--- config.mk ---
export PLATFORM = ihp-sg13g2
export DESIGN_NAME = seek_match_window_counter
export DESIGN_NICKNAME = d
export VERILOG_FILES = /design/src/rtl/seek_match_window_counter.sv
export SDC_FILE = /design/constraint.sdc
export NUM_CORES = 1
export LEC_CHECK = 0
export BUFFER_PORTS_ARGS = -buffer_cell sg13g2_buf_2
export CAP_MARGIN = 0
export CORE_MARGIN = 20
export CORE_UTILIZATION = 51
export CTS_CLUSTER_DIAMETER = 150
export DETAILED_ROUTE_END_ITERATION = 12
export PLACE_DENSITY = 0.76
export SETUP_SLACK_MARGIN = 0.15
export SLEW_MARGIN = 10
export SYNTH_ARGS = -nofsm -noshare
export SYNTH_HDL_FRONTEND = slang
export SYNTH_SLANG_ARGS = --single-unit
--- constraint.sdc ---
create_clock -name clk -period 0.9 [get_ports clk]
set_input_delay 0.18 -clock clk [delete_from_list [all_inputs] [get_ports clk]]
set_output_delay 0.18 -clock clk [all_outputs]
set_load 0.01 [all_outputs]
--- src/rtl/seek_match_window_counter.sv ---
// Counts "101" detector matches over fixed windows, emits one result per window.
// Optional SEEK_WIN_INDEX_EN adds a 16-bit window index output.
module seek_match_window_counter #(
  parameter int WINDOW_LEN = 16,
  parameter int CNT_W      = 8
) (
  input  logic             clk,
  input  logic             aresetn,
  input  logic             enable,
  input  logic             match,
  output logic             out_valid,
  input  logic             out_ready,
  output logic [CNT_W-1:0] out_count,
  output logic             out_sat,
`ifdef SEEK_WIN_INDEX_EN
  output logic [15:0]      out_win_idx,
`endif
  output logic             out_dropped
);

  localparam int CYC_W = $clog2(WINDOW_LEN);
  localparam logic [CYC_W-1:0] LAST = CYC_W'(WINDOW_LEN - 1);

  localparam logic [0:0] IDLE  = 1'b0;
  localparam logic [0:0] ACCUM = 1'b1;

  logic [0:0]       state;
  logic [CYC_W-1:0] cyc;
  logic [CNT_W-1:0] acc;
  logic             sat;
  logic             drop_pending;

  logic             acc_full;
  logic [CNT_W-1:0] sum;
  logic             sum_sat;
  logic             win_end;
  logic             load;
  logic             drop;

  assign acc_full = &acc;
  assign sum      = (match && !acc_full) ? acc + CNT_W'(1) : acc;
  assign sum_sat  = sat | (match & acc_full);
  assign win_end  = (state == ACCUM) && enable && (cyc == LAST);
  assign load     = win_end && (!out_valid || out_ready);
  assign drop     = win_end && out_valid && !out_ready;

  always_ff @(posedge clk or negedge aresetn) begin
    if (!aresetn) begin
      state <= IDLE;
      cyc   <= '0;
      acc   <= '0;
      sat   <= 1'b0;
    end else if (state == IDLE) begin
      if (enable) begin
        state <= ACCUM;
        cyc   <= CYC_W'(1);
        acc   <= CNT_W'(match);
        sat   <= 1'b0;
      end
    end else if (!enable) begin
      state <= IDLE;
      cyc   <= '0;
      acc   <= '0;
      sat   <= 1'b0;
    end else if (win_end) begin
      cyc <= '0;
      acc <= '0;
      sat <= 1'b0;
    end else begin
      cyc <= cyc + CYC_W'(1);
      acc <= sum;
      sat <= sum_sat;
    end
  end

  always_ff @(posedge clk or negedge aresetn) begin
    if (!aresetn) begin
      out_valid    <= 1'b0;
      out_count    <= '0;
      out_sat      <= 1'b0;
      out_dropped  <= 1'b0;
      drop_pending <= 1'b0;
    end else begin
      if (load) begin
        out_valid    <= 1'b1;
        out_count    <= sum;
        out_sat      <= sum_sat;
        out_dropped  <= drop_pending;
        drop_pending <= 1'b0;
      end else if (out_valid && out_ready) begin
        out_valid <= 1'b0;
      end
      // Sticky until the next result that actually loads
      if (drop) begin
        drop_pending <= 1'b1;
      end
    end
  end

`ifdef SEEK_WIN_INDEX_EN
  logic [15:0] win_idx;

  always_ff @(posedge clk or negedge aresetn) begin
    if (!aresetn) begin
      win_idx     <= '0;
      out_win_idx <= '0;
    end else begin
      if (win_end) begin
        win_idx <= win_idx + 16'd1;
      end
      if (load) begin
        out_win_idx <= win_idx;
      end
    end
  end
`endif

endmodule
Yosys cells after proc, flatten, opt, wreduce, memory -nomap -nowiden --
Cells that the tools add are included.
Operators by class: add/sub/neg operators 2, multipliers 0, div/mod/pow operators 0, magnitude comparators 0, equality and inequality tests 1, shift-type cells 0, multiplexer cells 18, bitwise gates (word level) 2, reductions and logical operators 15
Operators with widths (number):
- $mux 8 | 5
- $mux 4 | 4
- $mux 1 | 9
- $add 8x1->8 const B | 1
- $reduce_and 8->1 | 1
- $logic_and 1x1->1 | 7
- $reduce_bool 2->1 | 3
- $add 4x1->4 const B | 1
- $eq 4x4->1 const B | 1
- $logic_not 1->1 | 3
- $and 1x1->1 | 1
- $logic_or 1x1->1 | 1
- $or 1x1->1 | 1
Storage, ports and cells: register bits after elaboration 26, latch bits 0, bits in writable memories 0, bits in read-only memories 0, output and inout bits 11, logic and storage cells 47, memories kept 0

Logic depth before layout (Yosys ltp) --
Gate-level depths: netlist of the first run.
depth in word-level cells 7, gate-level depth with buffers 5, mapped depth without buffers 4

Least setup slack after synthesis of the first run --
OpenSTA, ideal clock, no wires.
kind flip-flop to flip-flop, start point register cyc[0], end point register out_count[2], data arrival time 823 ps, required time 783 ps, setup slack -39 ps, stages on the path, launching flop included 6, cells stage by stage dfrbpq_1 -> and4_1 -> nand4_1 -> buf_4 -> nor3_2 -> a21o_1
Between the ends: longest elaborated chain between the ends 3
RTL lines:
- from (decl) | RTL line 28 | logic [CYC_W-1:0] cyc;
- from (signal assigned) | RTL line 70 | cyc <= cyc + CYC_W'(1);
- $eq 4x4->1 | RTL line 43 | assign win_end = (state == ACCUM) && enable && (cyc == LAST);
- $logic_and 1x1->1 | RTL line 43
- $logic_and 1x1->1 | RTL line 44 | assign load = win_end && (!out_valid || out_ready);
- to (signal assigned) | RTL line 86 | out_count <= sum;
- to (decl) | RTL line 13 | output logic [CNT_W-1:0] out_count,
No other way between the ends. A chain may end at the register's enable or synchronous reset.

Worst setup path in the final report of the first run --
start point register acc[3], end point register acc[7]
Between the ends: longest elaborated chain between the ends 7
RTL lines:
- from (decl) | RTL line 29 | logic [CNT_W-1:0] acc;
- from (signal assigned) | RTL line 57 | acc <= CNT_W'(match);
- from (signal assigned) | RTL line 71 | acc <= sum;
- branches (longest 3 deep; another with $add 8x1->8)
- $mux 8 (*) | RTL line 41 | assign sum = (match && !acc_full) ? acc + CNT_W'(1) : acc;
- $mux 8 (*) | RTL line 65 | end else if (win_end) begin
- $mux 8 (*) | RTL line 60 | end else if (!enable) begin
- $mux 8 (*) | RTL line 53 | end else if (state == IDLE) begin
Mark *: on every way between the ends.

==> results of run 1 <==
area by class of cell:
| cell class | count | share of cell area [%] |
|---|---|---|
| Multi-Input combinational cell | 99 | 32.1 |
| Inverter | 7 | 1.23 |
| Clock inverter | 2 | 0.351 |
| Clock buffer | 5 | 1.46 |
| Sequential cell | 26 | 41.8 |
| Timing Repair Buffer | 71 | 23.1 |
through the flow:
| stage | power (mW) | hold WS, ns | setup TNS [ns] | util, % |
|---|---|---|---|---|
| after global routing | 2.20 | 0.0800 | -1.72 | 72.4 |
| after detailed placement | 1.78 | 0.275 | -0.0346 | 63.6 |
| final | 2.14 | 0.0981 | -0.469 | 72.4 |
| after floorplan | 1.70 | 0.212 | 0 | - |
| after CTS | 2.13 | 0.104 | -0.175 | 68.9 |
| after global placement | 1.77 | 0.269 | 0 | 63.6 |
worst max-delay path: stages, from the launching register on:
cell and delay, ns:
sg13g2_dfrbpq_2 0.22, sg13g2_nand3_1 0.15, sg13g2_nor3_2 0.19, sg13g2_nand3_1 0.16, sg13g2_o21ai_1 0.10
flip-flops by register name, indices dropped and copies added (netlist names):
name	flops
acc	8
cyc	4
drop_pending	1
out_count	8
out_dropped	1
out_sat	1
out_valid	1
sat	1
state	1
report_power, final:
part / switching [mW] / internal [mW]
Sequential: 0.0177 / 1.59
Combinational: 0.0978 / 0.0727
Clock: 0.242 / 0.119
routing by layer:
layer | track usage (%) | share of wire, %
Metal5 | 0 | 0
Metal4 | 0.522 | 8.6
Metal3 | 7.84 | 37
Metal2 | 16.5 | 54
kinds of logic (layout without fill, tap and decap cells):
kind of cell              Yosys count  after routing
AOI/OAI and AO/OA                  36             36
xor gates and xnor gates            5              5
buffers and inverters              10             85
DFF                                26             26
muxes                               1              1
and+or+nand+nor                    57             57
Yosys cell counts, types with 3 or more instances:
| cell | instances |
|---|---|
| sg13g2_a21oi_1 | 10 |
| sg13g2_o21ai_1 | 20 |
| sg13g2_dfrbpq_1 | 26 |
| sg13g2_nand3_1 | 7 |
| sg13g2_nor3_2 | 3 |
| sg13g2_nand2b_1 | 4 |
| sg13g2_a22oi_1 | 4 |
| sg13g2_nand2_1 | 15 |
| sg13g2_inv_1 | 7 |
| sg13g2_xnor2_1 | 3 |
| sg13g2_nand4_1 | 6 |
| sg13g2_nor2_1 | 11 |
timing repair:
action / in CTS / in global routing
setup buffers: 11 / 11
setup endpoints to repair: 22 / 24
resized for setup: 19 / 13
hold buffers: 0 / 0
cloned: 0 / 0
endpoints found under the hold margin: 0 / 0
pin swaps: 30 / 13
worst max-delay path by stage:
stage                      start            to  slack, ns
after floorplan           cyc[2]  out_count[2]       0.05
after CTS                 acc[1]        acc[7]      -0.04
after global routing      acc[1]        acc[1]      -0.16
final                     acc[3]        acc[7]      -0.06
after global placement    acc[1]        acc[2]      0.008
after detailed placement  cyc[3]        acc[6]      -0.01
==> metrics.txt, run 1 <==
area growth from synthesis to layout=35.0%; Mean Syn Cell Area=approximately 17 µm²; first-pass GRT wire length=7450 µm; Clock H-tree levels=2; Max Clk Rate=roughly 1000 MHz; Setup crit end kind=register; I/O pin count=16; largest net degree at the start of global routing=9; Critical R2R Capture=acc[7]; sequential fraction of the synthesis area=55.4%; setup repair after global routing missed its margin=yes; most frequent cells in the layout=sg13g2_buf_1 (33), sg13g2_buf_2 (32), sg13g2_o21ai_1 (20); count of yosys warnings during synthesis=1; post-synth top area share=approximately 55%; final setup vio count=14; hold worst-path end=state; register-to-register setup slack=-0.06 ns; beginning of the worst hold path=enable; maximum root-to-sink buffer count=2; startpoint of the most critical register-to-register path=acc[3]; routed len/inst=approximately 23 µm; number of filler instances in the final layout=around 180; HP Class=input pin to register; count of final max-slew check failures=0; VDD IR max=0.00705 V; Site Rows=17; Most used DFF post-synth=sg13g2_dfrbpq_1; routed wire length=4830 µm; max-fanout violation count=0; per-cell via count in the routed design=6.10; most area-consuming cells after synthesis=sg13g2_dfrbpq_1 (55%), sg13g2_o21ai_1 (7.9%), sg13g2_nand2_1 (4.7%); Static Leakage=97.6 nW; count of placed standard cells in the final layout, fillers left out=210; area of all sequential standard cells=1300 µm²; Critical Setup Path Class=register to register; initial cell density of the core=53.6%; Worst Hold Path Cells=1; Tap Cells=0; placed cell areas=2730 µm²; number of placed instances with taps included=181; Critical Path Fanout Max=4; Worst Slack Setup Final=-0.0585 ns; total clock buffers created by CTS=5; number of different library cells in the post-synthesis netlist=24; Overall Global Routing Usage=5.92%; total Metal3 wirelength after detailed routing=1800 µm; WP data arrival=1.04 ns; # DRC=0; post-placement worst setup slack=-0.0150 ns; root buf cell=sg13g2_buf_2; clock transition at the registers of the reported paths=0.08 ns; post-synthesis compound-gate area fraction=14.8%; XOR/XNOR share of the synthesized area=approximately 3.2%; initial antenna violation count=0; number of nets in the finished design=215; simple-gate area share of the yosys netlist=a little under a quarter; remaining global-route overflow=0; Metal2 routed wirelength after detailed routing=2620 µm; Die Y=107 µm; HPWL reported at the end of detailed placement=3230 µm; flip-flop and latch count after synthesis=26; multiplexer share of the synthesized area=less than 1%; die footprint=11500 µm²; combined area of all synthesized cells=2300 µm²; via count of the first global-routing pass=around 1200; Cells after Synth=around 140; Reg2Reg Depth=4; startpoint types=register; final instance area=between 3000 and 4000 µm²; Core ar.=4290 µm²; final hold violations=0; period utilization=107%; TritonRoute pass-1 iters=4; area used by multi-input combinational logic=996 µm²; run status=complete, but fails checks; global placement routability congestion=0.470; Metal4 routed wirelength=418 µm; I/O Buffers=15; required time reported for the critical path endpoint=0.98 ns; cell area power density=688 nW/µm²; worst-case headroom to the max-slew limit=92.0%; clock tree from TritonCTS=built; dominant combinational cell family by area after synthesis=simple AND/OR/NAND/NOR gates; Worst-Margin Slew=~0.20 ns; DR vias=1281; count of antenna diodes in the layout=0; violations in the final reports=setup timing; post-synth top area cell=sg13g2_dfrbpq_1; synthesized netlist net count=140; remaining antenna violation count=0; layout cell share with drive strength beyond 1=between 30 and 40%; max-cap viol count=0; Tmin final=0.959 ns; worst clock skew=0.0116 ns; clk sink count=26; die width=approximately 110 µm; source-to-sink clock delay at the later pin of the worst-skew pair=~0.21 ns; most common cell after layout, fill and taps aside=sg13g2_buf_1; number of design-rule violations left by the first detailed-router iteration=86
Power figures use the tool's default switching activity.
==> inputs of run 2 (changes only) <==
Settings changed: SKIP_CTS_REPAIR_TIMING set to 1.
==> metrics.txt, run 2 (same netlist as run 1, synthesis figures left out) <==
run status=complete, but fails checks; violations in the final reports=setup timing; clk sink count=26; Top Family by Delay on Critical Path=simple AND/OR/NAND/NOR gates; I/O Buffers=15; period utilization=108%; share of total power in the clock network=16.9%; Worst Hold Path Cells=1; proportion of power drawn by flip-flops and latches=about three quarters; layout cell share with drive strength beyond 1=31.5%; startpoint types=register; slowest library cell on the worst path=sg13g2_dfrbpq_2; Site Rows=17; post-placement worst setup slack=-0.0150 ns; Reg2Reg Depth=7; via count of the first global-routing pass=1158; VDD IR max=0.00483 V; die footprint=11500 µm²; TritonRoute pass-1 iters=4; Logic pwr share=7.9%; routed len/inst=between 20 and 25 µm; GR Util Metal4=0%; Critical Path Fanout Max=7; number of logic stages on the critical path including buffering=7; Worst-Margin Slew=0.184 ns; final hold violations=0; most frequent cells in the layout=sg13g2_buf_2 (29), sg13g2_buf_1 (26), sg13g2_o21ai_1 (20); WP data arrival=1.05 ns; biggest cell delay along the critical path=0.21 ns; Core ar.=4290 µm²; number of nets in the finished design=205; cell area power density=~700 nW/µm²; Die Y=107 µm; count of final max-slew check failures=0; HPWL reported at the end of detailed placement=3230 µm; setup repair after global routing missed its margin=yes; Max Clk Rate=1030 MHz; required time reported for the critical path endpoint=roughly 0.98 ns; total clock buffers created by CTS=5; number of design-rule violations left by the first detailed-router iteration=71; initial antenna violation count=0; die width=between 100 and 150 µm; worst-case headroom to the max-slew limit=between 90% and 100%; register-to-register setup slack=-0.07 ns; placed cell areas=about 2700 µm²; area used by multi-input combinational logic=980 µm²; Clock H-tree levels=2; cell chain of the critical path=and4_1 > buf_1 > buf_2 > nor2_2 > buf_8 > nand2b_1 > a22oi_1; sum of buffers and inverters on the critical path=3; max-fanout violation count=0; Regs by FF count=acc: 8 flops, out_count: 8 flops, cyc: 4 flops; largest net degree at the start of global routing=9; Tap Cells=0; Top Usage Layer GRT=Metal2; maximum root-to-sink buffer count=2; number of filler instances in the final layout=190; net load switching power=0.353 mW; max-cap viol count=0; global placement routability congestion=~0.47; clock tree from TritonCTS=built; remaining global-route overflow=0; Switching Share=between 10% and 20%; Static Leakage=103 nW; total power=2.13 mW; Pint=1.78 mW; I/O pin count=16; final setup vio count=18; fraction of the core area covered by cells at the end of the flow=69.8%; remaining antenna violation count=0; # DRC=0; grt Metal2 use=15.3%; final instance area=2990 µm²; Metal3 routing resource usage after global routing=7.51%; count of antenna diodes in the layout=0; source-to-sink clock delay at the later pin of the worst-skew pair=0.21 ns; clock transition at the registers of the reported paths=~0.090 ns; Setup crit end kind=register; DR vias=roughly 1200; Worst Slack Setup Final=-0.0737 ns; per-cell via count in the routed design=6.00; Tmin final=0.974 ns; Critical Setup Path Class=register to register; most common cell after layout, fill and taps aside=sg13g2_buf_2; first-pass GRT wire length=6840 µm; worst clock skew=between 0.015 and 0.02 ns; HP Class=input pin to register; Overall Global Routing Usage=5.44%; initial cell density of the core=53.6%; area growth from synthesis to layout=30.2%; area of all sequential standard cells=1300 µm²; root buf cell=sg13g2_buf_2; routed wire length=4430 µm
## run 2: changes by cell type in the layout (fill, tap and decap cells not counted), moves of 2 or more
cell	before	now
sg13g2_buf_1	33	26
sg13g2_buf_2	32	29
sg13g2_buf_8	8	6
sg13g2_buf_4	3	5
## run 2: final timing paths
check                                to    startpoint
max                              acc[4]        cyc[3]
min                               state        enable
max reg2reg                      acc[4]        cyc[3]
min reg2reg                out_count[5]  out_count[5]
max in group asynchronous  out_count[5]       aresetn
min in group asynchronous        cyc[3]       aresetn
## run 2: final cells by class
class / count / area share [%]
Timing Repair Buffer: 61 / 20.7
Multi-Input combinational cell: 99 / 32.7
Sequential cell: 26 / 43.4
Clock buffer: 5 / 1.52
Inverter: 7 / 1.27
Clock inverter: 2 / 0.364
## run 2: per-stage QoR
stage	TNS [ns]	instances	hold slack (ns)
after floorplan	0	135	0.212
after global placement	0	181	0.269
after detailed placement	-0.0346	181	0.275
after CTS	-0.582	188	0.104
after global routing	-1.68	200	0.0879
final	-0.611	200	0.105
## run 2: layer usage
metal   wire [µm]  vias up
Metal1          -      624
Metal2       2630      543
Metal3       1670       32
Metal4        126        0
Metal5          0        -
## run 2: worst reg2reg max path, delay by kind of cell (launching register included)
kind | cells | stage delay, ns
buf+inv | 3 | 0.25
simple gates | 3 | 0.28
compound gates | 1 | 0.10
flops | 1 | 0.21
## run 2: power by group through the flow
stage | clock [mW] | combinational [mW] | sequential, mW
finish | 0.361 | 0.168 | 1.60
detailed placement | 0 | 0.145 | 1.64
global route | 0.404 | 0.182 | 1.60
CTS | 0.363 | 0.146 | 1.60
global placement | 0 | 0.137 | 1.64
floorplan | 0 | 0.0573 | 1.64
==> inputs of run 3 (changes only) <==
Settings changed: RECOVER_POWER set to 50.
==> metrics.txt, run 3 (same netlist as run 1, synthesis figures left out) <==
I/O Buffers=15; count of final max-slew check failures=0; max-fanout violation count=0; area growth from synthesis to layout=29.3%; required time reported for the critical path endpoint=0.98 ns; Critical Setup Path Class=register to register; WP data arrival=1.05 ns; root buf cell=sg13g2_buf_2; clk sink count=26; Max Clk Rate=1030 MHz; number of placed instances with taps included=181; die footprint=11500 µm²; run status=complete, but fails checks; launch point of the worst path=cyc[3]; cell chain of the critical path=and4_1 > buf_1 > buf_2 > nor2_2 > buf_8 > nand2b_1 > a22oi_1; initial antenna violation count=0; share of total power in the clock network=between 15 and 20%; setup repair after global routing missed its margin=yes; TritonRoute pass-1 iters=4; register-to-register setup slack=-0.07 ns; DR vias=between 1000 and 1500; most common cell after layout, fill and taps aside=sg13g2_buf_1; total clock buffers created by CTS=5; Worst-Margin Slew=0.238 ns; Critical Path Fanout Max=7; final hold violations=0; I/O pin count=16; Die Y=107 µm; count of antenna diodes in the layout=0; first-pass GRT wire length=6840 µm; VDD IR max=0.00484 V; post-placement worst setup slack=-0.0150 ns; Reg2Reg Depth=7; global placement routability congestion=~0.47; clock tree from TritonCTS=built; worst clock skew=0.0176 ns; HP Class=input pin to register; Core ar.=roughly 4300 µm²; worst-case headroom to the max-slew limit=90.5%; maximum root-to-sink buffer count=2; slowest library cell on the worst path=sg13g2_dfrbpq_2; Regs by FF count=acc: 8 flops, out_count: 8 flops, cyc: 4 flops; Overall Global Routing Usage=5.44%; Pint=1.78 mW; final setup vio count=18; period utilization=108%; max-cap viol count=0; layout cell share with drive strength beyond 1=29.0%; HPWL reported at the end of detailed placement=3230 µm; remaining antenna violation count=0; die width=107 µm; remaining global-route overflow=0; most frequent cells in the layout=sg13g2_buf_1 (31), sg13g2_buf_2 (26), sg13g2_o21ai_1 (20); largest net degree at the start of global routing=9; Tmin final=0.974 ns; initial cell density of the core=53.6%; routed wire length=4420 µm; biggest cell delay along the critical path=0.21 ns; per-cell via count in the routed design=5.99; startpoint of the most critical register-to-register path=cyc[3]; Logic pwr share=7.7%; source-to-sink clock delay at the later pin of the worst-skew pair=0.21 ns; routed len/inst=approximately 22 µm; timing endpoint of the critical path=acc[4]; Worst Slack Setup Final=-0.0739 ns; cell area power density=716 nW/µm²; Switching Share=16.6%; violations in the final reports=setup timing; Site Rows=17; Clock H-tree levels=2; number of nets in the finished design=205; net load switching power=0.353 mW; count of placed standard cells in the final layout, fillers left out=200; Static Leakage=104 nW; Critical R2R Capture=acc[4]; proportion of power drawn by flip-flops and latches=75.3%; number of design-rule violations left by the first detailed-router iteration=54; Tap Cells=0; startpoint types=register; via count of the first global-routing pass=1158; Setup crit end kind=register; clock transition at the registers of the reported paths=0.09 ns; # DRC=0
[run 3: worst min-delay path by stage]
| stage | slack, ns | end | cells past startpoint | startpoint |
|---|---|---|---|---|
| floorplan | 0.21 | state | 0 | enable |
| global placement | 0.27 | out_count[0] | 2 | out_count[0] |
| detailed placement | 0.27 | out_count[0] | 2 | out_count[0] |
| CTS | 0.10 | state | 1 | enable |
| global route | 0.13 | state | 1 | enable |
| finish | 0.14 | state | 1 | enable |
[run 3: metrics by stage]
stage,util [%],TNS (ns),power (mW),area (µm²),hold slack [ns]
final,69.3,-0.634,2.13,2970,0.142
after global routing,69.3,-1.69,2.18,2970,0.133
after CTS,65.0,-0.582,2.11,2790,0.104
after detailed placement,63.6,-0.0346,1.78,2730,0.275
after global placement,63.6,0,1.77,2730,0.269
after floorplan,-,0,1.70,2320,0.212
[run 3: power by group through the flow]
stage | sequential [mW] | combinational, mW | clock, mW
global placement | 1.64 | 0.137 | 0
global route | 1.60 | 0.178 | 0.404
finish | 1.60 | 0.163 | 0.362
CTS | 1.60 | 0.146 | 0.363
floorplan | 1.64 | 0.0573 | 0
detailed placement | 1.64 | 0.145 | 0
[run 3: layout make-up]
class,instances,area [µm²]
multi-input combinational,99,980
clock inverter,2,10.9
fill,193,1320
sequential,26,1300
timing repair buffer,61,601
clock buffer,5,45.4
inverter,7,38.1
[run 3: worst max-delay path: cells and delay by family, from the launching register on]
family | cells | cell delay, ns
AO/OA/AOI/OAI | 1 | 0.10
buffers and inverters | 3 | 0.25
flip-flops | 1 | 0.21
AND/OR/NAND/NOR | 3 | 0.28
[run 3: metal layers]
layer	routed length (µm)	vias to the layer above	GRT usage (%)
Metal5	0	-	0
Metal4	123	0	0
Metal3	1670	32	7.51
Metal2	2630	541	15.3
Metal1	-	624	-
